The PDK used here is ASAP7 with modified .lib files: the timing, capacitance and power values were changed, while the .lef, .gds and wire RC files are unchanged. All results below are for the modified .lib, and differ from what the original PDK gives.

===== config.mk =====
export PLATFORM = asap7
export DESIGN_NAME = weight_pingpong_buff
export DESIGN_NICKNAME = d
export VERILOG_FILES = /design/src/rtl/weight_pingpong_buff.sv
export SDC_FILE = /design/constraint.sdc
export NUM_CORES = 1
export LEC_CHECK = 0
export ABC_AREA = 1
export BC_NLDM_LIB_FILES = /design/modified/asap7sc7p5t_AO_RVT_FF_nldm_211120.lib /design/modified/asap7sc7p5t_INVBUF_RVT_FF_nldm_220122.lib /design/modified/asap7sc7p5t_OA_RVT_FF_nldm_211120.lib /design/modified/asap7sc7p5t_SIMPLE_RVT_FF_nldm_211120.lib /design/modified/asap7sc7p5t_SEQ_RVT_FF_nldm_220123.lib
export BUFFER_PORTS_ARGS = -buffer_cell BUFx3_ASAP7_75t_R
export CAP_MARGIN = 20
export CELL_PAD_IN_SITES_DETAIL_PLACEMENT = 1
export CELL_PAD_IN_SITES_GLOBAL_PLACEMENT = 2
export CORE_AREA = 3 3 36.4 36.6
export CORNER = BC
export CTS_CLUSTER_SIZE = 25
export DETAILED_ROUTE_END_ITERATION = 12
export DIE_AREA = 0 0 39.4 39.6
export PLACE_DENSITY = 0.76
export SYNTH_ARGS = -nofsm -noshare
export SYNTH_HDL_FRONTEND = slang
export SYNTH_SLANG_ARGS = --single-unit

===== constraint.sdc =====
# times in ps, capacitances in fF
create_clock -name clk_i -period 203 [get_ports clk_i]
set_input_delay 40.6 -clock clk_i [delete_from_list [all_inputs] [get_ports clk_i]]
set_output_delay 40.6 -clock clk_i [all_outputs]
set_load 0.5 [all_outputs]

===== src/rtl/weight_pingpong_buff.sv =====
// weight_pingpong_buff: two-bank weight buffer between the weight loader and
// the PE array. One bank fills while the other streams its kernel to the PEs
// a programmable number of passes. Banks are used strictly in alternation.
module weight_pingpong_buff #(
  parameter int DATA_WIDTH = 16,
  parameter int DEPTH      = 16
) (
  input  logic                  clk_i,
  input  logic                  rstn_i,
  input  logic                  clear_i,
  input  logic [7:0]            cfg_len_i,
  input  logic [7:0]            cfg_repeat_i,
  input  logic                  wr_valid_i,
  output logic                  wr_ready_o,
  input  logic [DATA_WIDTH-1:0] wr_data_i,
  output logic                  rd_valid_o,
  input  logic                  rd_ready_i,
  output logic [DATA_WIDTH-1:0] rd_data_o,
  output logic                  rd_last_o,
  output logic                  rd_final_o,
  output logic [1:0]            full_cnt_o
);

  localparam int         PTR_W   = (DEPTH > 1) ? $clog2(DEPTH) : 1;
  localparam logic [7:0] DEPTH_B = 8'(DEPTH);

  localparam logic [1:0] ST_EMPTY    = 2'd0;
  localparam logic [1:0] ST_FILLING  = 2'd1;
  localparam logic [1:0] ST_FULL     = 2'd2;
  localparam logic [1:0] ST_DRAINING = 2'd3;

  logic [DATA_WIDTH-1:0] mem_q [2][DEPTH];

  logic [1:0]       state_q [2];
  logic [1:0]       state_d [2];
  logic [7:0]       len_q [2];
  logic [7:0]       len_d [2];
  logic [7:0]       rep_q [2];
  logic [7:0]       rep_d [2];
  logic             wb_q, wb_d;
  logic             rb_q, rb_d;
  logic [PTR_W-1:0] wrPtr_q, wrPtr_d;
  logic [PTR_W-1:0] rdPtr_q, rdPtr_d;
  logic [7:0]       passCnt_q, passCnt_d;

  logic [7:0] cfgLenClamped;
  logic [7:0] cfgRepClamped;
  logic [7:0] wrLen;
  logic       wrLastBeat;
  logic       wrFire;
  logic       rdFire;
  logic       busy0;
  logic       busy1;

  // A zero length or repeat still means one word / one pass; lengths beyond
  // the bank size are cut to the bank size.
  assign cfgLenClamped = (cfg_len_i == 8'd0)   ? 8'd1 :
                         (cfg_len_i > DEPTH_B) ? DEPTH_B : cfg_len_i;
  assign cfgRepClamped = (cfg_repeat_i == 8'd0) ? 8'd1 : cfg_repeat_i;

  assign wr_ready_o = (state_q[wb_q] == ST_EMPTY) || (state_q[wb_q] == ST_FILLING);
  assign rd_valid_o = (state_q[rb_q] == ST_FULL)  || (state_q[rb_q] == ST_DRAINING);
  assign rd_data_o  = mem_q[rb_q][rdPtr_q];
  assign rd_last_o  = rd_valid_o && (8'(rdPtr_q) == (len_q[rb_q] - 8'd1));
  assign rd_final_o = rd_last_o && (passCnt_q == (rep_q[rb_q] - 8'd1));

  assign wrFire = wr_valid_i && wr_ready_o;
  assign rdFire = rd_valid_o && rd_ready_i;

  // The first beat of a load uses the freshly sampled length, later beats the
  // latched one, so a one-word kernel completes on its only beat.
  assign wrLen      = (state_q[wb_q] == ST_EMPTY) ? cfgLenClamped : len_q[wb_q];
  assign wrLastBeat = (8'(wrPtr_q) == (wrLen - 8'd1));

  assign busy0      = (state_q[0] == ST_FULL) || (state_q[0] == ST_DRAINING);
  assign busy1      = (state_q[1] == ST_FULL) || (state_q[1] == ST_DRAINING);
  assign full_cnt_o = 2'(busy0) + 2'(busy1);

  // Next-state for bank states, stored kernel shapes and both side pointers.
  always_comb begin
    state_d   = state_q;
    len_d     = len_q;
    rep_d     = rep_q;
    wb_d      = wb_q;
    rb_d      = rb_q;
    wrPtr_d   = wrPtr_q;
    rdPtr_d   = rdPtr_q;
    passCnt_d = passCnt_q;

    if (clear_i) begin
      state_d[0] = ST_EMPTY;
      state_d[1] = ST_EMPTY;
      wb_d       = 1'b0;
      rb_d       = 1'b0;
      wrPtr_d    = '0;
      rdPtr_d    = '0;
      passCnt_d  = '0;
    end else begin
      if (wrFire) begin
        if (state_q[wb_q] == ST_EMPTY) begin
          len_d[wb_q]   = cfgLenClamped;
          rep_d[wb_q]   = cfgRepClamped;
          state_d[wb_q] = ST_FILLING;
        end
        if (wrLastBeat) begin
          state_d[wb_q] = ST_FULL;
          wrPtr_d       = '0;
          wb_d          = ~wb_q;
        end else begin
          wrPtr_d = wrPtr_q + PTR_W'(1);
        end
      end

      if (rdFire) begin
        if (rd_final_o) begin
          state_d[rb_q] = ST_EMPTY;
          rdPtr_d       = '0;
          passCnt_d     = '0;
          rb_d          = ~rb_q;
        end else begin
          state_d[rb_q] = ST_DRAINING;
          if (rd_last_o) begin
            rdPtr_d   = '0;
            passCnt_d = passCnt_q + 8'd1;
          end else begin
            rdPtr_d = rdPtr_q + PTR_W'(1);
          end
        end
      end
    end
  end

  // Control registers; reset leaves both banks empty and pointing at bank 0.
  always_ff @(posedge clk_i or negedge rstn_i) begin
    if (!rstn_i) begin
      state_q[0] <= ST_EMPTY;
      state_q[1] <= ST_EMPTY;
      len_q[0]   <= '0;
      len_q[1]   <= '0;
      rep_q[0]   <= '0;
      rep_q[1]   <= '0;
      wb_q       <= 1'b0;
      rb_q       <= 1'b0;
      wrPtr_q    <= '0;
      rdPtr_q    <= '0;
      passCnt_q  <= '0;
    end else begin
      state_q   <= state_d;
      len_q     <= len_d;
      rep_q     <= rep_d;
      wb_q      <= wb_d;
      rb_q      <= rb_d;
      wrPtr_q   <= wrPtr_d;
      rdPtr_q   <= rdPtr_d;
      passCnt_q <= passCnt_d;
    end
  end

  // Bank storage: zeroed only by reset, clear leaves contents untouched.
  always_ff @(posedge clk_i or negedge rstn_i) begin
    if (!rstn_i) begin
      for (int b = 0; b < 2; b++) begin
        for (int i = 0; i < DEPTH; i++) begin
          mem_q[b][i] <= '0;
        end
      end
    end else if (wrFire && !clear_i) begin
      mem_q[wb_q][wrPtr_q] <= wr_data_i;
    end
  end

endmodule

===== asap7_excerpts/config.mk =====
# From asap7/config.mk (excerpt)
# The design's config.mk overrides what is set with ?=.
export DONT_USE_CELLS          = *x1p*_ASAP7* *xp*_ASAP7*
export DONT_USE_CELLS          += SDF* ICG*
export IO_PLACER_H             ?= M4
export IO_PLACER_V             ?= M5
export PLACE_DENSITY ?= 0.60
export MIN_ROUTING_LAYER       ?= M2
export MIN_CLK_ROUTING_LAYER   ?= M4
export MAX_ROUTING_LAYER       ?= M7

===== asap7_excerpts/tech.lef =====
# From asap7/lef/asap7_tech_1x_201209.lef (excerpt)
LAYER M1
  TYPE ROUTING ;
  DIRECTION VERTICAL ;
  PITCH 0.036 ;
  WIDTH 0.018 ;
END M1
LAYER M2
  TYPE ROUTING ;
  DIRECTION HORIZONTAL ;
  WIDTH 0.018 ;
  PITCH 0.045 0.036 ;
END M2
LAYER M3
  TYPE ROUTING ;
  DIRECTION VERTICAL ;
  PITCH 0.036 ;
  WIDTH 0.018 ;
END M3
LAYER M4
  TYPE ROUTING ;
  DIRECTION HORIZONTAL ;
  PITCH 0.048 ;
  WIDTH 0.024 ;
END M4
LAYER M5
  TYPE ROUTING ;
  DIRECTION VERTICAL ;
  PITCH 0.048 ;
  WIDTH 0.024 ;
END M5
LAYER M6
  TYPE ROUTING ;
  DIRECTION HORIZONTAL ;
  PITCH 0.064 ;
  WIDTH 0.032 ;
END M6
LAYER M7
  TYPE ROUTING ;
  DIRECTION VERTICAL ;
  PITCH 0.064 ;
  WIDTH 0.032 ;
  TYPE ROUTING ;
  DIRECTION VERTICAL ;
END M7
# From asap7/lef/asap7sc7p5t_28_R_1x_220121a.lef (excerpt)
SITE asap7sc7p5t
  CLASS CORE ;
  SIZE 0.054 BY 0.270 ;
END asap7sc7p5t

===== asap7_excerpts/setRC.tcl =====
# From asap7/setRC.tcl (excerpt)
# Resistance in kohm and capacitance in fF, per um of wire. Final timing uses extracted values instead.
set_layer_rc -layer M2 -resistance 4.62311E-02 -capacitance 1.84542E-01
set_layer_rc -layer M3 -resistance 3.63251E-02 -capacitance 1.53955E-01
set_layer_rc -layer M4 -resistance 2.03083E-02 -capacitance 1.89434E-01
set_layer_rc -layer M5 -resistance 1.93005E-02 -capacitance 1.71593E-01
set_layer_rc -layer M6 -resistance 1.18619E-02 -capacitance 1.76146E-01
set_layer_rc -layer M7 -resistance 1.25311E-02 -capacitance 1.47030E-01
set_wire_rc -signal -resistance 3.23151E-02 -capacitance 1.73323E-01
set_wire_rc -clock -resistance 5.13971E-02 -capacitance 1.44549E-01

===== asap7_excerpts/modified/cells.lib =====
/* Modified .lib (not the original ASAP7 values) */
/* An excerpt, not the whole library; the values are the modified ones that the flow read. It holds,
   for a selection of cell families, the type with the most total area after synthesis of the first
   run. It also covers part of the worst setup path after layout of the first run. Delay tables are
   given for some arcs of that path, cut to the rows and columns near its slews and loads. Further
   tables are examples, with their first few index points only. Units and nominal conditions, the
   same in each file, are given once. Other cells, attributes and tables are omitted. */
/* /design/modified/asap7sc7p5t_AO_RVT_FF_nldm_211120.lib (modified) */
library (asap7sc7p5t_AO_RVT_FF_nldm_211120) {
  delay_model : table_lookup;
  capacitive_load_unit (1,ff);
  leakage_power_unit : "1pW";
  time_unit : "1ps";
  voltage_unit : "1V";
  input_threshold_pct_fall : 50;
  input_threshold_pct_rise : 50;
  nom_voltage : 0.77;
  output_threshold_pct_fall : 50;
  output_threshold_pct_rise : 50;
  slew_lower_threshold_pct_fall : 10;
  slew_lower_threshold_pct_rise : 10;
  slew_upper_threshold_pct_fall : 90;
  slew_upper_threshold_pct_rise : 90;
  lu_table_template (delay_template_7x7_x1) {
    variable_1 : input_net_transition;
    variable_2 : total_output_net_capacitance;
  }
  power_lut_template (power_template_7x7_x1) {
    variable_1 : input_transition_time;
    variable_2 : total_output_net_capacitance;
  }
  cell (AO21x1_ASAP7_75t_R) {
    area : 0.08748;
    leakage_power () {
      value : 76.274;
    }
    pin (Y) {
      direction : output;
      function : "(A1 * A2) + (B)";
      timing () {
        related_pin : "A1";
        timing_sense : positive_unate;
        timing_type : combinational;
        cell_rise (delay_template_7x7_x1) {
          index_1 ("20, 40");
          index_2 ("0.72, 1.44");
          values ( \
            "9.21841, 10.6771", \
            "10.4843, 11.9614" \
          );
        }
      }
      internal_power () {
        related_pin : "B";
        when : "(!A1 * !A2)";
        rise_power (power_template_7x7_x1) {
          index_1 ("5, 10");
          index_2 ("0.72, 1.44, 2.88");
          values ( \
            "0.115844, 0.121293, 0.12602", \
            "0.110281, 0.114766, 0.119658" \
          );
        }
      }
    }
    pin (A1) {
      direction : input;
      capacitance : 0.496006;
    }
    pin (A2) {
      direction : input;
      capacitance : 0.507338;
    }
    pin (B) {
      direction : input;
      capacitance : 0.50757;
    }
  }
  cell (AOI21x1_ASAP7_75t_R) {
    area : 0.11664;
    pin (Y) {
      direction : output;
      function : "(!A1 * !B) + (!A2 * !B)";
      timing () {
        related_pin : "A2";
        timing_sense : negative_unate;
        timing_type : combinational;
        cell_fall (delay_template_7x7_x1) {
          index_1 ("5, 10");
          index_2 ("0.72, 1.44");
          values ( \
            "3.80725, 4.74883", \
            "4.36535, 5.36291" \
          );
        }
      }
    }
    pin (A1) {
      direction : input;
      capacitance : 0.991832;
    }
    pin (A2) {
      direction : input;
      capacitance : 0.871816;
    }
    pin (B) {
      direction : input;
      capacitance : 0.993296;
    }
  }
}
/* /design/modified/asap7sc7p5t_INVBUF_RVT_FF_nldm_220122.lib (modified) */
library (asap7sc7p5t_INVBUF_RVT_FF_nldm_211120) {
  lu_table_template (delay_template_7x7_x1) {
    variable_1 : input_net_transition;
    variable_2 : total_output_net_capacitance;
  }
  cell (BUFx2_ASAP7_75t_R) {
    area : 0.0729;
    leakage_power () {
      value : 51.3174;
    }
    pin (Y) {
      direction : output;
      function : "A";
    }
    pin (A) {
      direction : input;
      capacitance : 0.55396;
    }
  }
  cell (BUFx6f_ASAP7_75t_R) {
    area : 0.1458;
    pin (Y) {
      direction : output;
      function : "A";
      timing () {
        related_pin : "A";
        timing_sense : positive_unate;
        timing_type : combinational;
        cell_rise (delay_template_7x7_x1) {
          index_1 ("10, 20");
          index_2 ("11.52, 23.04");
          values ( \
            "16.4894, 21.6128", \
            "18.9285, 24.0829" \
          );
        }
      }
    }
    pin (A) {
      direction : input;
      capacitance : 1.27983;
    }
  }
  cell (INVx1_ASAP7_75t_R) {
    area : 0.04374;
    leakage_power () {
      value : 34.8993;
    }
    pin (Y) {
      direction : output;
      function : "!A";
    }
    pin (A) {
      direction : input;
      capacitance : 0.499113;
    }
  }
  cell (INVx5_ASAP7_75t_R) {
    area : 0.10206;
    pin (Y) {
      direction : output;
      function : "!A";
      timing () {
        related_pin : "A";
        timing_sense : negative_unate;
        timing_type : combinational;
        cell_rise (delay_template_7x7_x1) {
          index_1 ("5, 10, 20");
          index_2 ("11.52, 23.04, 46.08");
          values ( \
            "8.5525, 14.1687, 25.4077", \
            "10.065, 15.7254, 26.9351", \
            "13.0757, 18.8769, 29.9466" \
          );
        }
      }
    }
    pin (A) {
      direction : input;
      capacitance : 2.35675;
    }
  }
}
/* /design/modified/asap7sc7p5t_OA_RVT_FF_nldm_211120.lib (modified) */
library (asap7sc7p5t_OA_RVT_FF_nldm_211120) {
  lu_table_template (delay_template_7x7_x1) {
    variable_1 : input_net_transition;
    variable_2 : total_output_net_capacitance;
  }
  cell (OAI21x1_ASAP7_75t_R) {
    area : 0.11664;
    leakage_power () {
      value : 61.355;
    }
    pin (Y) {
      direction : output;
      function : "(!A1 * !A2) + (!B)";
      timing () {
        related_pin : "A1";
        timing_sense : negative_unate;
        timing_type : combinational;
        cell_rise (delay_template_7x7_x1) {
          index_1 ("5, 10");
          index_2 ("0.72, 1.44");
          values ( \
            "4.87942, 6.10563", \
            "5.84289, 7.04986" \
          );
        }
      }
    }
    pin (A1) {
      direction : input;
      capacitance : 1.26399;
    }
    pin (A2) {
      direction : input;
      capacitance : 1.1005;
    }
    pin (B) {
      direction : input;
      capacitance : 1.40647;
    }
  }
}
/* /design/modified/asap7sc7p5t_SIMPLE_RVT_FF_nldm_211120.lib (modified) */
library (asap7sc7p5t_SIMPLE_RVT_FF_nldm_250407) {
  lu_table_template (delay_template_7x7) {
    variable_1 : input_net_transition;
    variable_2 : total_output_net_capacitance;
  }
  power_lut_template (power_template_7x7) {
    variable_1 : input_transition_time;
    variable_2 : total_output_net_capacitance;
  }
  cell (AND3x1_ASAP7_75t_R) {
    area : 0.08748;
    cell_leakage_power : 41.9135;
    leakage_power () {
      value : 41.9135;
    }
    pin (Y) {
      direction : output;
      function : "(A * B * C)";
      timing () {
        related_pin : "A";
        timing_sense : positive_unate;
        timing_type : combinational;
        cell_rise (delay_template_7x7) {
          index_1 ("5, 10, 20");
          index_2 ("0.72, 1.44");
          values ( \
            "16.9965, 19.7588", \
            "18.3515, 21.0985", \
            "21.0374, 23.7988" \
          );
        }
      }
    }
    pin (A) {
      direction : input;
      capacitance : 0.574923;
    }
    pin (B) {
      direction : input;
      capacitance : 0.538953;
    }
    pin (C) {
      direction : input;
      capacitance : 0.567967;
    }
  }
  cell (NAND2x1_ASAP7_75t_R) {
    area : 0.08748;
    cell_leakage_power : 39.4323;
    leakage_power () {
      value : 39.4323;
    }
    pin (Y) {
      direction : output;
      function : "(!A) + (!B)";
      timing () {
        related_pin : "A";
        timing_sense : negative_unate;
        timing_type : combinational;
        cell_rise (delay_template_7x7) {
          index_1 ("5, 10, 20");
          index_2 ("0.72, 1.44, 2.88");
          values ( \
            "4.42032, 5.5616, 7.7801", \
            "5.35457, 6.50267, 8.73628", \
            "7.00775, 8.37381, 10.6955" \
          );
        }
      }
    }
    pin (A) {
      direction : input;
      capacitance : 1.0574;
    }
    pin (B) {
      direction : input;
      capacitance : 1.05894;
    }
  }
  cell (NOR2x1_ASAP7_75t_R) {
    area : 0.08748;
    cell_leakage_power : 47.7078;
    leakage_power () {
      value : 47.7078;
    }
    pin (Y) {
      direction : output;
      function : "(!A * !B)";
      timing () {
        related_pin : "A";
        timing_sense : negative_unate;
        timing_type : combinational;
        cell_rise (delay_template_7x7) {
          index_1 ("5, 10, 20");
          index_2 ("0.72, 1.44, 2.88");
          values ( \
            "4.94239, 6.31843, 9.00979", \
            "5.83015, 7.25011, 9.95494", \
            "6.97387, 8.66686, 11.6724" \
          );
        }
      }
      internal_power () {
        related_pin : "B";
        rise_power (power_template_7x7) {
          index_1 ("5, 10");
          index_2 ("0.72, 1.44, 2.88");
          values ( \
            "0.501188, 0.512771, 0.522086", \
            "0.488311, 0.497916, 0.510574" \
          );
        }
      }
    }
    pin (A) {
      direction : input;
      capacitance : 1.11123;
    }
    pin (B) {
      direction : input;
      capacitance : 1.12627;
    }
  }
  cell (OR4x1_ASAP7_75t_R) {
    area : 0.10206;
    cell_leakage_power : 49.8518;
    leakage_power () {
      value : 49.8518;
    }
    pin (Y) {
      direction : output;
      function : "(A) + (B) + (C) + (D)";
      timing () {
        related_pin : "A";
        timing_sense : positive_unate;
        timing_type : combinational;
        cell_fall (delay_template_7x7) {
          index_1 ("5, 10");
          index_2 ("2.88, 5.76");
          values ( \
            "21.3773, 27.1587", \
            "22.1384, 27.9194" \
          );
        }
      }
    }
    pin (A) {
      direction : input;
      capacitance : 0.676638;
    }
    pin (B) {
      direction : input;
      capacitance : 0.632054;
    }
    pin (C) {
      direction : input;
      capacitance : 0.630704;
    }
    pin (D) {
      direction : input;
      capacitance : 0.649356;
    }
  }
  cell (TIEHIx1_ASAP7_75t_R) {
    area : 0.04374;
    cell_leakage_power : 0.579447;
    leakage_power () {
      value : 0.579447;
    }
    pin (H) {
      direction : output;
      function : "1";
    }
  }
  cell (XOR2x2_ASAP7_75t_R) {
    area : 0.16038;
    cell_leakage_power : 138.794;
    leakage_power () {
      value : 138.794;
    }
    pin (Y) {
      direction : output;
      function : "(A * !B) + (!A * B)";
      timing () {
        related_pin : "A";
        timing_sense : non_unate;
        timing_type : combinational;
        cell_rise (delay_template_7x7) {
          index_1 ("5, 10");
          index_2 ("1.44, 2.88, 5.76");
          values ( \
            "13.3784, 14.8757, 17.4245", \
            "14.2282, 15.7279, 18.2762" \
          );
        }
      }
    }
    pin (A) {
      direction : input;
      capacitance : 0.846452;
    }
    pin (B) {
      direction : input;
      capacitance : 0.919479;
    }
  }
}
/* /design/modified/asap7sc7p5t_SEQ_RVT_FF_nldm_220123.lib (modified) */
library (asap7sc7p5t_SEQ_RVT_FF_nldm_220123) {
  lu_table_template (delay_template_7x7) {
    variable_1 : input_net_transition;
    variable_2 : total_output_net_capacitance;
  }
  power_lut_template (passive_power_template_7x1) {
    variable_1 : input_transition_time;
  }
  cell (DFFASRHQNx1_ASAP7_75t_R) {
    area : 0.37908;
    leakage_power () {
      value : 104.869;
    }
    pin (QN) {
      direction : output;
      function : "IQN";
      timing () {
        related_pin : "CLK";
        timing_sense : non_unate;
        timing_type : rising_edge;
        cell_fall (delay_template_7x7) {
          index_1 ("5, 10, 20, 40");
          index_2 ("1.44, 2.88");
          values ( \
            "27.4997, 31.7945", \
            "28.545, 32.8403", \
            "30.4463, 34.7474", \
            "33.2661, 37.561" \
          );
        }
      }
    }
    pin (CLK) {
      direction : input;
      capacitance : 0.427679;
      internal_power () {
        when : "(!D * !RESETN * !SETN * !QN)";
        rise_power (passive_power_template_7x1) {
          index_1 ("5, 10, 20");
          values ( \
            "0.224115, 0.220872, 0.217731" \
          );
        }
      }
    }
    pin (D) {
      direction : input;
      capacitance : 0.529915;
    }
    pin (RESETN) {
      direction : input;
      capacitance : 0.682473;
    }
    pin (SETN) {
      direction : input;
      capacitance : 0.989791;
    }
    ff (IQN,IQNN) {
      clear : "!SETN";
      clocked_on : "CLK";
      next_state : "!D";
      preset : "!RESETN";
    }
  }
}

(results with the modified .lib)
* Word-level counts from Yosys, hierarchy flattened
Index checks and enable logic that the tools add are counted.
** Word-level totals
- Flip-flop bits (word level) :: 566
- Bits of input ports :: 37
- Output and inout port bits :: 22
- Word-level logic and storage cells :: 173
** Cells by class
- Add/sub/neg operators :: 7
- Order comparisons :: 8
- Equality and inequality tests :: 10
- Muxes and demuxes :: 64
- Bitwise operators :: 16
- Reductions and logical operators :: 25
** Operators by type and width (number)
- 256-bit 2-to-1 mux :: 4
- 512-bit bitwise mux :: 1
- 256-bit demux with 1-bit select :: 1
- 8-bit 2-to-1 mux :: 18
- 16-bit binary-select mux with 4-bit select :: 1
- 16-bit demux with 4-bit select :: 1
- 4-bit 2-to-1 mux :: 16
- 16-bit 2-to-1 mux :: 3
- 16-bit bitwise mux :: 2
- 8-bit by 1-bit subtractor with 8-bit output (second input constant) :: 3
- 4-bit by 8-bit == test with 1-bit output :: 2
- 8-bit logical NOT :: 2
- 2-bit 2-to-1 mux :: 8
- 2-bit == test (second input constant) :: 6
- 5-bit greater-or-equal comparator (second input constant) :: 2
- 4-bit inverter with 5-bit output :: 2
- 4-bit by 1-bit adder with 4-bit output (second input constant) :: 2
- 8-bit by 1-bit adder with 8-bit output (second input constant) :: 1
- 8-bit demux with 1-bit select :: 1
- 8-bit == test :: 1
- 8-bit by 5-bit greater-than comparator with 1-bit output (second input constant) :: 1
- 1-bit logical AND :: 8
- 2-bit nonzero test :: 4
- 1-bit 2-to-1 mux :: 6
- 20 further kinds :: 34

* Logic depth before layout (Yosys ltp)
Gate-level depths: netlist of the first run.
- Word-level depth :: 18
- Gate-level depth with buffers :: 17
- Gate-level depth less buffers :: 16

* Least setup slack after synthesis of the first run
Ideal clock, no wire load.
- Path kind :: register to output
- Start point :: reg rb_q
- End point :: out rd_data_o[12]
- Data arrival time :: 168.4 ps
- Required time :: 162.4 ps
- Path slack :: -6.0 ps
- Stages on the path, launching flop included :: 10
- Path buffers :: 5
- Cells stage by stage :: DFFASRHQNx1 > INVx1 > BUFx3 > BUFx2 > BUFx2 > BUFx3 > AOI21x1 > OR4x1 > AO32x1 > BUFx2
** Between the ends
- Word-level cells in the longest chain between the ends :: 7
** RTL lines
- start: declaration :: RTL line 41 : logic rb_q, rb_d;
- start signal: assignment :: RTL line 152 : rb_q <= rb_d;
- 1-bit inverter with 2-bit output (not written as such) :: RTL line 63 : assign rd_data_o = mem_q[rb_q][rdPtr_q];
- 256-bit 2-to-1 mux (not written as such) (3 in series) :: RTL line 63
- 16-bit binary-select mux with 4-bit select :: RTL line 63
- 16-bit 2-to-1 mux (not written as such) (2 in series) :: RTL line 63
- end: declaration :: RTL line 18 : output logic [DATA_WIDTH-1:0] rd_data_o,
No other way between the ends. The select of a mux whose other input is x is not followed.

* Final worst setup path of the first run
- Start point :: reg rb_q
- End point :: out rd_data_o[6]
The elaborated chain is that of the path after synthesis.

* The excerpt's cells in the synthesized netlist of the first run
** Instances and area
- DFFASRHQNx1 :: number 560, total area 212.285 µm²
- AO21x1 :: number 700, total area 61.236 µm²
- NOR2x1 :: number 587, total area 51.351 µm²
- AOI21x1 :: number 185, total area 21.578 µm²
- BUFx2 :: number 190, total area 13.851 µm²
- NAND2x1 :: number 82, total area 7.173 µm²
- OR4x1 :: number 63, total area 6.430 µm²
- OAI21x1 :: number 29, total area 3.383 µm²
- XOR2x2 :: number 21, total area 3.368 µm²
- BUFx6f :: number 23, total area 3.353 µm²
- INVx1 :: number 57, total area 2.493 µm²
- AND3x1 :: number 21, total area 1.837 µm²
- INVx5 :: number 2, total area 0.204 µm²
- TIEHIx1 :: number 1, total area 0.044 µm²
- other types (22) :: number 454, total area 52.925 µm²
- total :: number 2975, total area 441.512 µm²

* Slew, load and delay along the final worst setup path of the first run
With extracted wires. A load is pins plus wire; the timer also models wire resistance, so a delay can differ from the table's value at that load.
** Start of the path
- Path kind :: register to output
- Clock arrival at the launching flip-flop :: 78.3 ps
** Arcs
- DFFASRHQNx1 :: arc CLK->QN, edges rise->fall, wire delay to the input 0.0 ps, slew at the input 12.6 ps, load 2.64 fF, cell delay 32.5 ps, output arrival 110.8 ps
- BUFx6f :: arc A->Y, edges fall->fall, wire delay to the input 0.1 ps, slew at the input 17.7 ps, load 5.28 fF, cell delay 15.8 ps, output arrival 126.8 ps
- INVx5 :: arc A->Y, edges fall->rise, wire delay to the input 0.9 ps, slew at the input 8.7 ps, load 19.63 fF, cell delay 9.8 ps, output arrival 137.4 ps
- BUFx4f :: arc A->Y, edges rise->rise, wire delay to the input 3.1 ps, slew at the input 27.9 ps, load 5.42 fF, cell delay 18.4 ps, output arrival 158.9 ps
- BUFx6f :: arc A->Y, edges rise->rise, wire delay to the input 1.7 ps, slew at the input 12.8 ps, load 17.65 fF, cell delay 16.1 ps, output arrival 176.8 ps
- AO21x1 :: arc A1->Y, edges rise->rise, wire delay to the input 8.5 ps, slew at the input 33.7 ps, load 0.57 fF, cell delay 9.8 ps, output arrival 195.0 ps
- AO21x1 :: arc B->Y, edges rise->rise, wire delay to the input 0.0 ps, slew at the input 4.6 ps, load 1.00 fF, cell delay 6.9 ps, output arrival 202.0 ps
- AOI21x1 :: arc A2->Y, edges rise->fall, wire delay to the input 0.1 ps, slew at the input 6.0 ps, load 1.03 fF, cell delay 4.3 ps, output arrival 206.4 ps
- OR4x1 :: arc A->Y, edges fall->fall, wire delay to the input 0.1 ps, slew at the input 5.9 ps, load 2.96 fF, cell delay 21.3 ps, output arrival 227.8 ps
- AO32x1 :: arc A2->Y, edges fall->fall, wire delay to the input 1.1 ps, slew at the input 16.7 ps, load 0.73 fF, cell delay 14.5 ps, output arrival 243.3 ps
- BUFx3 :: arc A->Y, edges fall->fall, wire delay to the input 0.1 ps, slew at the input 5.5 ps, load 1.17 fF, cell delay 11.4 ps, output arrival 254.7 ps
** At the end point
- Data arrival time :: 254.9 ps
- Required time :: 162.4 ps
- Path slack :: -92.5 ps

(results with the modified .lib)
==> results_dict.tcl, run 1 <==
set metrics [dict create \
    place_area_um2 477 \
    path_delay_family "buffers and inverters" \
    fin_ws_ps -92.5 \
    path_cells "BUFx6f, INVx5, BUFx4f, BUFx6f, AO21x1, AO21x1, AOI21x1, OR4x1, AO32x1, BUFx3" \
    numCtsBuffers 31 \
    dr_total_vias 31600 \
    fin_setup_tns_ps -1674 \
    syn_avg_cell_area_um2 0.148 \
    tritoncts "done" \
    track_usage_pct 9.03 \
    rows 123 \
    antennaDiodeCount 0 \
    die_area_um2 1560 \
    critical-path-max-stage-delay_ps 33 \
    yosys.cell_count.top_type "AO21x1" \
    yosysSeqAreaShare_pct 48.1 \
    seqCellArea_um2 212 \
    violations "setup timing" \
    grt_max_degree 69 \
    cts_root_buffer "BUFx8" \
    synth_xor_area_share_pct 0.802 \
    worst-r2r-setup-slack_ps -7 \
    worst_slew_margin_rel_pct 53.3 \
    htree_levels 1 \
    synth_comb_area_leader "compound AO/OA/AOI/OAI gates" \
    fin_area_um2 506 \
    fin_skew_ps 10.4 \
    synthAdderAreaFrac_pct 0 \
    powerDensity_nw_per_um2 25100 \
    core_area_um2 1110 \
    fp.dieW_um 39.4 \
    synth_top_area_cell "DFFASRHQNx1" \
    cts_buffer_depth 3 \
    avgViaCountPerCell 7.89 \
    wirelength_mm 12.4 \
    die_h_um 39.6 \
    route.detailed.drc 0 \
    critPathSlowestCell "DFFASRHQNx1" \
    ir_worst_vdd_mv 9.87 \
    yosysWarningCount 1 \
    yosysTopAreaCellShare_pct 48.1 \
    synth_commonest_cells "AO21x1, NOR2x1, DFFASRHQNx1" \
    syn_to_final_growth_pct 14.6 \
    grt_pass1_wl_mm 17.9 \
    gp_congestion 0.582 \
    holdCritPathClass "primary input to register" \
    num_io_pins 59 \
    leakagePower_nw 211 \
    critPathCaptureType "primary output" \
    first_pass_iters 4 \
    status "finished with violations" \
    crit_arrival_ps 255 \
    asyncSetResetFlopFracSynth_pct 100 \
    first_global_vias 29100 \
    max_freq_ghz 3.38 \
    cp_data_required_time_ps 162 \
    hold_viol_final 0 \
    drt_iter0_drc 704 \
    multi_input_comb_area_um2 199 \
    routedWlPerCell_um 3.09 \
    synth.distinct_cells 36 \
    maxCapViolCount 0 \
    worstSetupStartpointType "register" \
    io_buffers 58 \
    synthCells 2975 \
    ys_seq_elements 560 \
    placed_cells 3823 \
    start_util_pct 39.8 \
    synth_area_leaders "DFFASRHQNx1, AO21x1, NOR2x1" \
    slew_violations 0 \
    dp_hpwl_mm 7.98 \
    drive_above_1_share_pct 21.9 \
    n_fill_cell 6786 \
    ant_nets 0 \
    total_power_mw 12.7 \
    cp_max_fo 22 \
    clkTransAtPathRegs_ps 14 \
    min_period_ps 296 \
    final.period_utilization_pct 146 \
    clock_latency_ps 79 \
    final_nets 3715 \
    rsz0062_at_grt "yes" \
    synthSimpleGateAreaFrac_pct 17.3 \
    critPathKind "register to primary output" \
    final_cells 4010 \
    gr-total-overflow 0 \
    syn_area_um2 442 \
    synth-compound-area-share_pct 26.9 \
    ys.flop_type "DFFASRHQNx1" \
    path_buf_inv 5 \
    worstMarginPinSlew_ps 149 \
    clock-sinks 560 \
    setup_viol 27 \
    final_core_util_pct 45.7 \
]
-- worst register-to-register path, stage delays in order, from the launching register on --
cell         delay, ps
DFFASRHQNx1         33
BUFx6f              16
BUFx12f             15
BUFx12f             17
NAND2x1              6
NAND2x1              5
NAND2x1              7
NOR2x1              10
NAND2x1              9
NAND2x1              8
NOR2x1               7
NOR2x1               6
NAND2x1              9
NAND2x1              8
NAND2x2             10
INVx6                9
NAND2x1              8
XOR2x2              12
NOR2x1               5
-- layer usage --
layer / vias up / routed length, um / global-route usage [%]
M7: - / 0 / 0
M6: 0 / 0 / 0
M5: 0 / 220 / 1.03
M4: 128 / 1140 / 1.56
M3: 1763 / 6430 / 20.0
M2: 18800 / 4590 / 20.8
M1: 10900 / - / -
-- final cells by class --
class	count	area share (%)
clock buffer	45	2.54
clock inverter	12	0.297
inverter	64	0.651
multi-input combinational	2069	39.3
sequential	560	41.9
tap	308	1.77
tie	560	4.84
timing repair buffer	392	8.62
-- flip-flops by register name, summed over array words and instances, names as in the netlist, 4 cells and up --
signal	count
mem_q	512
rep_q	16
len_q	10
passCnt_q	8
rdPtr_q	4
state_q	4
wrPtr_q	4
-- kinds of logic after synthesis --
logic type	after synthesis
AO/OA/AOI/OAI	1227
XOR/XNOR	22
buffers and inverters	345
flip-flops	560
other	1
AND/OR/NAND/NOR	820
-- stage by stage --
step | hold WS, ps | setup slack [ps]
final | 2.61 | -92.5
after global routing | 0.928 | -101
after CTS | 0.453 | -93.7
after detailed placement | 30.6 | -8.08
after global placement | 30.1 | -7.45
after floorplan | 25.6 | 0.546
-- worst paths after layout --
| check | start | end | cells past startpoint |
|---|---|---|---|
| setup / recovery | rb_q | rd_data_o[6] | 10 |
| hold / removal | wr_data_i[3] | mem_q[51] | 3 |
| setup reg to reg | rb_q | passCnt_q[2] | 18 |
| hold reg to reg | rdPtr_q[1] | rdPtr_q[1] | 1 |
| max in group asynchronous | rstn_i | mem_q[201] | 4 |
| min in group asynchronous | rstn_i | mem_q[168] | 4 |
-- power breakdown --
part	switching, mW	internal (mW)
registers	0.628	3.38
logic	3.02	2.75
clock network	1.41	1.49
total	5.06	7.62
-- placed cells by master (no fill, tap or decap), drive strengths merged, types with 10 or more instances in the layout --
cell       instances
AND3              22
AO32              16
TIEHI            560
NOR2             609
OAI21             29
XOR2              22
NAND2             85
AO21             980
INV               74
BUF              437
NAND3             25
AOI21            185
OR4               63
DFFASRHQN        560
OA21              10
-- repair_timing --
| item | 4_1_cts | 5_1_grt |
|---|---|---|
| hold buffers | 89 | 0 |
| pin swaps | 0 | 6 |
| endpoints found under the setup margin | 28 | 39 |
| hold endpoints to repair | 613 | 0 |
| resized for setup | 25 | 55 |
| cloned | 3 | 14 |
| setup buffers | 5 | 20 |
Note: power is estimated with default switching activity, not from simulation.
==> run 2, diff against run 1 <==
--- a/config.mk
+++ b/config.mk
@@ -11,12 +11,12 @@
 export CAP_MARGIN = 20
 export CELL_PAD_IN_SITES_DETAIL_PLACEMENT = 1
 export CELL_PAD_IN_SITES_GLOBAL_PLACEMENT = 2
-export CORE_AREA = 3 3 36.4 36.6
+export CORE_AREA = 3 3 34.5 34.7
 export CORNER = BC
 export CTS_CLUSTER_SIZE = 25
 export DETAILED_ROUTE_END_ITERATION = 12
-export DIE_AREA = 0 0 39.4 39.6
-export PLACE_DENSITY = 0.76
+export DIE_AREA = 0 0 37.5 37.7
+export PLACE_DENSITY = 0.8
 export SYNTH_ARGS = -nofsm -noshare
 export SYNTH_HDL_FRONTEND = slang
 export SYNTH_SLANG_ARGS = --single-unit
==> constraint.sdc (replaced) <==
# times in ps, capacitances in fF
create_clock -name clk_i -period 281 [get_ports clk_i]
set_input_delay 56.2 -clock clk_i [delete_from_list [all_inputs] [get_ports clk_i]]
set_output_delay 56.2 -clock clk_i [all_outputs]
set_load 0.5 [all_outputs]
(results with the modified .lib)
==> run 2 against run 1 <==
Compared with the run above:
- via count fell by 2.1%
- combinational power down 33%
- clock skew up 2.6 ps
- the flow still finishes with violations (setup timing)
==> results_dict.tcl, run 2 (synthesized netlist as in run 1, its figures left out) <==
set metrics [dict create \
    status "finished with violations" \
    violations "setup timing" \
    num_io_pins 59 \
    p_sw_mw 3.61 \
    final_core_util_pct 49.2 \
    dp_hpwl_mm 7.53 \
    numCtsBuffers 31 \
    path_buf_inv 2 \
    grt_max_degree 83 \
    ir_worst_vdd_mv 6.93 \
    final_common_cell "AO21x1" \
    biggestRegsByFlops "mem_q x512, rep_q x16, len_q x10" \
    htree_levels 1 \
    fin_setup_tns_ps -504 \
    power.share.sequential_pct 33.1 \
    critical-path-max-stage-delay_ps 40 \
    routedWlPerCell_um 3.21 \
    leakagePower_nw 197 \
    grt_pass1_wl_mm 17.7 \
    first_pass_iters 4 \
    maxCapViolCount 0 \
    placed_cells 3685 \
    drive_above_1_share_pct 17.5 \
    antennaDiodeCount 0 \
    rows 116 \
    cts_root_buffer "BUFx8" \
    final_cells 3797 \
    core_area_um2 984 \
    critPathCaptureType "primary output" \
    min_period_ps 316 \
    tritoncts "done" \
    cts_buffer_depth 3 \
    cellInternalPower_mw 5.29 \
    holdCritPathClass "primary input to register" \
    cp_max_fo 48 \
    dr_total_vias 31000 \
    die_area_um2 1410 \
    cp_data_required_time_ps 225 \
    worst_slew_margin_rel_pct 37.9 \
    fp.dieW_um 37.5 \
    track_usage_pct 9.93 \
    ant_nets 0 \
    gr-total-overflow 0 \
    p_sw_share_pct 40.6 \
    crit_arrival_ps 260 \
    wirelength_mm 12.2 \
    clkPwrFrac_pct 23.3 \
    worstSetupStartpointType "register" \
    largest_reg_flops 512 \
    fin_skew_ps 13.0 \
    largest_register "mem_q" \
    rsz0062_at_grt "yes" \
    max_freq_ghz 3.16 \
    clkTransAtPathRegs_ps 16 \
    route.detailed.drc 0 \
    powerDensity_nw_per_um2 18400 \
    clock_latency_ps 80 \
    gp_congestion 0.576 \
    io_buffers 58 \
    final_cell_mix "AO21x1, NOR2x1, DFFASRHQNx1, TIEHIx1, AO21x2" \
    worst-r2r-setup-slack_ps 19 \
    critPathSlowestCell "OR4x1" \
    start_util_pct 44.9 \
    first_global_vias 28200 \
    final_nets 3519 \
    n_fill_cell 6222 \
    pre_cts_slack_ps 37.0 \
    path_delay_family "simple AND/OR/NAND/NOR gates" \
    die_h_um 37.7 \
    critPathKind "register to primary output" \
    syn_to_final_growth_pct 9.62 \
    worstMarginPinSlew_ps 199 \
    avgViaCountPerCell 8.15 \
    setup_viol 18 \
    fin_ws_ps -35.0 \
    combinationalPowerShare_pct 43.6 \
    clock-sinks 560 \
    slew_violations 0 \
    path_cells "BUFx6f, OR4x1, AO32x1, BUFx3" \
    final.period_utilization_pct 112 \
    hold_viol_final 0 \
    drt_iter0_drc 685 \
]
-- run 2: area by class of cell --
cell class	instances	area, um^2	share of cell area [%]
Clock inverter	15	1.44	0.298
Tap cell	291	8.49	1.75
Inverter	64	3.21	0.663
Multi-Input combinational cell	2069	199	41.1
Timing Repair Buffer	196	22.5	4.65
Tie cell	560	24.5	5.06
Clock buffer	42	12.5	2.58
Sequential cell	560	212	43.9
-- run 2: power groups by stage --
stage | Sequential, mW | Combinational, mW | Clock, mW
CTS | 2.94 | 3.84 | 2.09
global route | 2.98 | 4.07 | 2.17
finish | 2.94 | 3.89 | 2.07
global placement | 2.97 | 3.67 | 0
detailed placement | 2.98 | 3.71 | 0
floorplan | 2.87 | 3.27 | 0
-- run 2: per-stage QoR --
| stage | hold WS (ps) | area [um^2] | total power, mW |
|---|---|---|---|
| finish | 7.52 | 484 | 8.91 |
| floorplan | 25.6 | 466 | 6.14 |
| CTS | 0.517 | 483 | 8.88 |
| global placement | 27.9 | 462 | 6.64 |
| detailed placement | 28.9 | 462 | 6.69 |
| global route | 4.85 | 484 | 9.22 |
-- run 2: path summary, 6_finish.rpt --
path | start | endpoint | cells past startpoint
worst max-delay path | rdPtr_q[2] | rd_data_o[4] | 4
worst min-delay path | wr_data_i[15] | mem_q[351] | 2
worst max register to register | wb_q | mem_q[63] | 10
worst min register to register | rdPtr_q[1] | rdPtr_q[1] | 1
max in group asynchronous | rstn_i | mem_q[234] | 4
min in group asynchronous | rstn_i | mem_q[48] | 3
-- run 2: per-layer routing --
metal	vias to the layer above	track usage, %	wire, um
M1	10500	-	-
M2	18500	23.5	4530
M3	1852	21.4	6250
M4	135	1.73	1180
M5	4	1.36	236
M6	0	0	2
M7	-	0	0
-- run 2: repair_timing --
item,CTS,global route
gates cloned,6,4
gates resized for setup,62,15
pin swaps,7,8
hold buffers,30,0
setup endpoints to repair,18,18
setup buffers,11,5
hold endpoints to repair,60,0
==> run 3, diff against run 2 <==
--- a/config.mk
+++ b/config.mk
@@ -5,17 +5,16 @@
 export SDC_FILE = /design/constraint.sdc
 export NUM_CORES = 1
 export LEC_CHECK = 0
-export ABC_AREA = 1
 export BC_NLDM_LIB_FILES = /design/modified/asap7sc7p5t_AO_RVT_FF_nldm_211120.lib /design/modified/asap7sc7p5t_INVBUF_RVT_FF_nldm_220122.lib /design/modified/asap7sc7p5t_OA_RVT_FF_nldm_211120.lib /design/modified/asap7sc7p5t_SIMPLE_RVT_FF_nldm_211120.lib /design/modified/asap7sc7p5t_SEQ_RVT_FF_nldm_220123.lib
 export BUFFER_PORTS_ARGS = -buffer_cell BUFx3_ASAP7_75t_R
 export CAP_MARGIN = 20
 export CELL_PAD_IN_SITES_DETAIL_PLACEMENT = 1
 export CELL_PAD_IN_SITES_GLOBAL_PLACEMENT = 2
-export CORE_AREA = 3 3 34.5 34.7
+export CORE_AREA = 3 3 34.7 34.9
 export CORNER = BC
 export CTS_CLUSTER_SIZE = 25
 export DETAILED_ROUTE_END_ITERATION = 12
-export DIE_AREA = 0 0 37.5 37.7
+export DIE_AREA = 0 0 37.7 37.9
 export PLACE_DENSITY = 0.8
 export SYNTH_ARGS = -nofsm -noshare
 export SYNTH_HDL_FRONTEND = slang
(results with the modified .lib)
==> run 3 against run 2 <==
Compared with the run above:
- die area up 1.1%
- sequential power down 29%
- first-iteration DRC count up 16%
- the run still ends with setup timing unresolved
- register-to-register slack better by 13 ps
- via count up 0.56%
- critical path type unchanged
- global-route usage down 0.50 points
==> results_dict.tcl, run 3 <==
set metrics [dict create \
    status "finished with violations" \
    violations "setup timing" \
    pre_cts_slack_ps 26.0 \
    fin_area_um2 493 \
    ys_seq_elements 560 \
    route.detailed.drc 0 \
    m3_length_mm 6.04 \
    io_buffers 58 \
    avgViaCountPerCell 7.81 \
    worstMarginPinSlew_ps 176 \
    critPathSlowestCell "DFFASRHQNx1" \
    cts_buffer_depth 3 \
    cts_root_buffer "BUFx8" \
    leakagePower_nw 209 \
    dr_total_vias 31100 \
    critPathKind "register to primary output" \
    dp_hpwl_mm 7.47 \
    setup_viol 18 \
    synth_area_leaders "DFFASRHQNx1, AO21x1, NOR2x1" \
    clock-sinks 560 \
    fin_ws_ps -47.3 \
    slew_violations 0 \
    tritoncts "done" \
    final_cell_mix "DFFASRHQNx1, TIEHIx1, AO21x1, NOR2x1, NAND2x1" \
    numCtsBuffers 30 \
    antennaDiodeCount 0 \
    final.period_utilization_pct 117 \
    min_period_ps 328 \
    synth_top_area_cell "DFFASRHQNx1" \
    syn_area_um2 438 \
    core_area_um2 1000 \
    cp_data_required_time_ps 225 \
    yosys.cell_count.top_type "DFFASRHQNx1" \
    m2Wirelength_mm 4.58 \
    max_freq_ghz 3.05 \
    worst_slew_margin_rel_pct 45.1 \
    ant_nets 0 \
    clock_latency_ps 75 \
    min_from "wr_data_i[9]" \
    holdWs_ps 4.69 \
    critPathCaptureType "primary output" \
    die_h_um 37.9 \
    top_layer "M5" \
    fin_skew_ps 9.46 \
    largest_reg_flops 512 \
    cp_max_fo 20 \
    holdCritPathClass "primary input to register" \
    critPathLaunch "rdPtr_q[0]" \
    path_delay_family "simple AND/OR/NAND/NOR gates" \
    routedWlPerCell_um 2.99 \
    placed_cells 3862 \
    htree_levels 1 \
    start_util_pct 43.8 \
    worstSetupStartpointType "register" \
    final_nets 3708 \
    wirelength_mm 11.9 \
    ir_worst_vdd_mv 6.25 \
    path_buf_inv 3 \
    grt_pass1_wl_mm 17.3 \
    first_global_vias 28600 \
    drive_above_1_share_pct 22.4 \
    first_pass_iters 4 \
    maxCapViolCount 0 \
    syn_to_final_growth_pct 12.5 \
    gr-total-overflow 0 \
    final_cells 3988 \
    synthCells 3117 \
    rows 117 \
    yosysWarningCount 1 \
    gp_congestion 0.579 \
    fp.dieW_um 37.7 \
    critical-path-max-stage-delay_ps 38 \
    num_io_pins 59 \
    synth_commonest_cells "DFFASRHQNx1, AO21x1, NOR2x1" \
    path_cells "BUFx10, NOR2x2, BUFx12f, OA211x2, OR4x1, AND3x4, AO21x1, BUFx3" \
    synth.distinct_cells 39 \
    final_core_util_pct 49.3 \
    hold_viol_final 0 \
    worstReg2RegStart "wb_q" \
    syn_avg_cell_area_um2 0.141 \
    crit_arrival_ps 272 \
    grt_max_degree 90 \
    yosysTopAreaCellShare_pct 48.5 \
    die_area_um2 1430 \
    drt_iter0_drc 796 \
    clkTransAtPathRegs_ps 14 \
    rsz0062_at_grt "yes" \
    yosysSeqAreaShare_pct 48.5 \
    powerDensity_nw_per_um2 10800 \
    place_area_um2 468 \
    largest_register "mem_q" \
    route.m4.wl_mm 1.15 \
    biggestRegsByFlops "mem_q x512, rep_q x16, len_q x10" \
    asyncSetResetFlopFracSynth_pct 100 \
    ys.flop_type "DFFASRHQNx1" \
    track_usage_pct 9.43 \
]
[run 3: cell count changes after synthesis, moves of 144 or more]
cell / delta
NAND2x1: +269
NOR2x1: -144
OA21x2: +169
AOI21x1: -175
AO21x1: -204
AO21x2: -280
OA211x2: +229
INVx1: +187
[run 3: area by class of cell]
type	count	area, um^2
clock inverter	15	1.91
sequential	560	212
tap	293	8.54
tie	560	24.5
multi-input combinational	2021	194
timing repair buffer	253	29.3
fill	6523	507
inverter	245	10.9
clock buffer	41	11.7
[run 3: metrics by stage]
step	total power, mW	TNS (ps)
4_1_cts	5.30	-730
2_1_floorplan	3.04	0
3_5_place_dp	3.31	0
6_report	5.30	-716
3_3_place_gp	3.29	0
5_1_grt	5.48	-916
[run 3: what timing repair did]
action                                  CTS  global route
pin swaps                                 7            22
hold buffers                             23             0
endpoints found under the setup margin   18            18
cloned                                    7            10
endpoints found under the hold margin    60             0
resized for setup                        57            45
setup buffers                            12            21
[run 3: worst reg2reg max path, delay by kind of cell (launching register included)]
family | cells | stage delay (ps)
simple gates | 4 | 103
buf+inv | 3 | 60
flops | 1 | 43
compound gates | 1 | 26
[run 3: logic make-up after synthesis]
| family | share of synthesized area, % |
|---|---|
| AND/OR/NAND/NOR | 21.1 |
| buffers and inverters | 7.42 |
| AO/OA/AOI/OAI | 22.4 |
| flip-flops | 48.5 |
| other | 0.00998 |
| XOR/XNOR | 0.626 |
[run 3: layer usage]
layer,track usage (%),vias to the layer above
M7,0,-
M6,0,0
M5,0.931,0
M4,1.76,95
M3,20.3,1688
M2,22.5,18400
M1,-,10900
[run 3: path summary, 6_finish.rpt]
| kind | endpoint | slack (ps) | cells after the start |
|---|---|---|---|
| max | rd_data_o[1] | -47 | 8 |
| min | mem_q[457] | 5 | 2 |
| max reg2reg | mem_q[118] | 32 | 8 |
| min reg2reg | rep_q[7] | 30 | 2 |
| max in group asynchronous | mem_q[122] | 148 | 4 |
| min in group asynchronous | mem_q[440] | 13 | 3 |
[run 3: where the power goes]
part / leakage, nW / total, mW / switching, mW / internal [mW]
clock network: 7.89 / 1.99 / 1.01 / 0.982
registers: 38.9 / 2.10 / 0.185 / 1.92
logic: 163 / 1.21 / 0.615 / 0.594
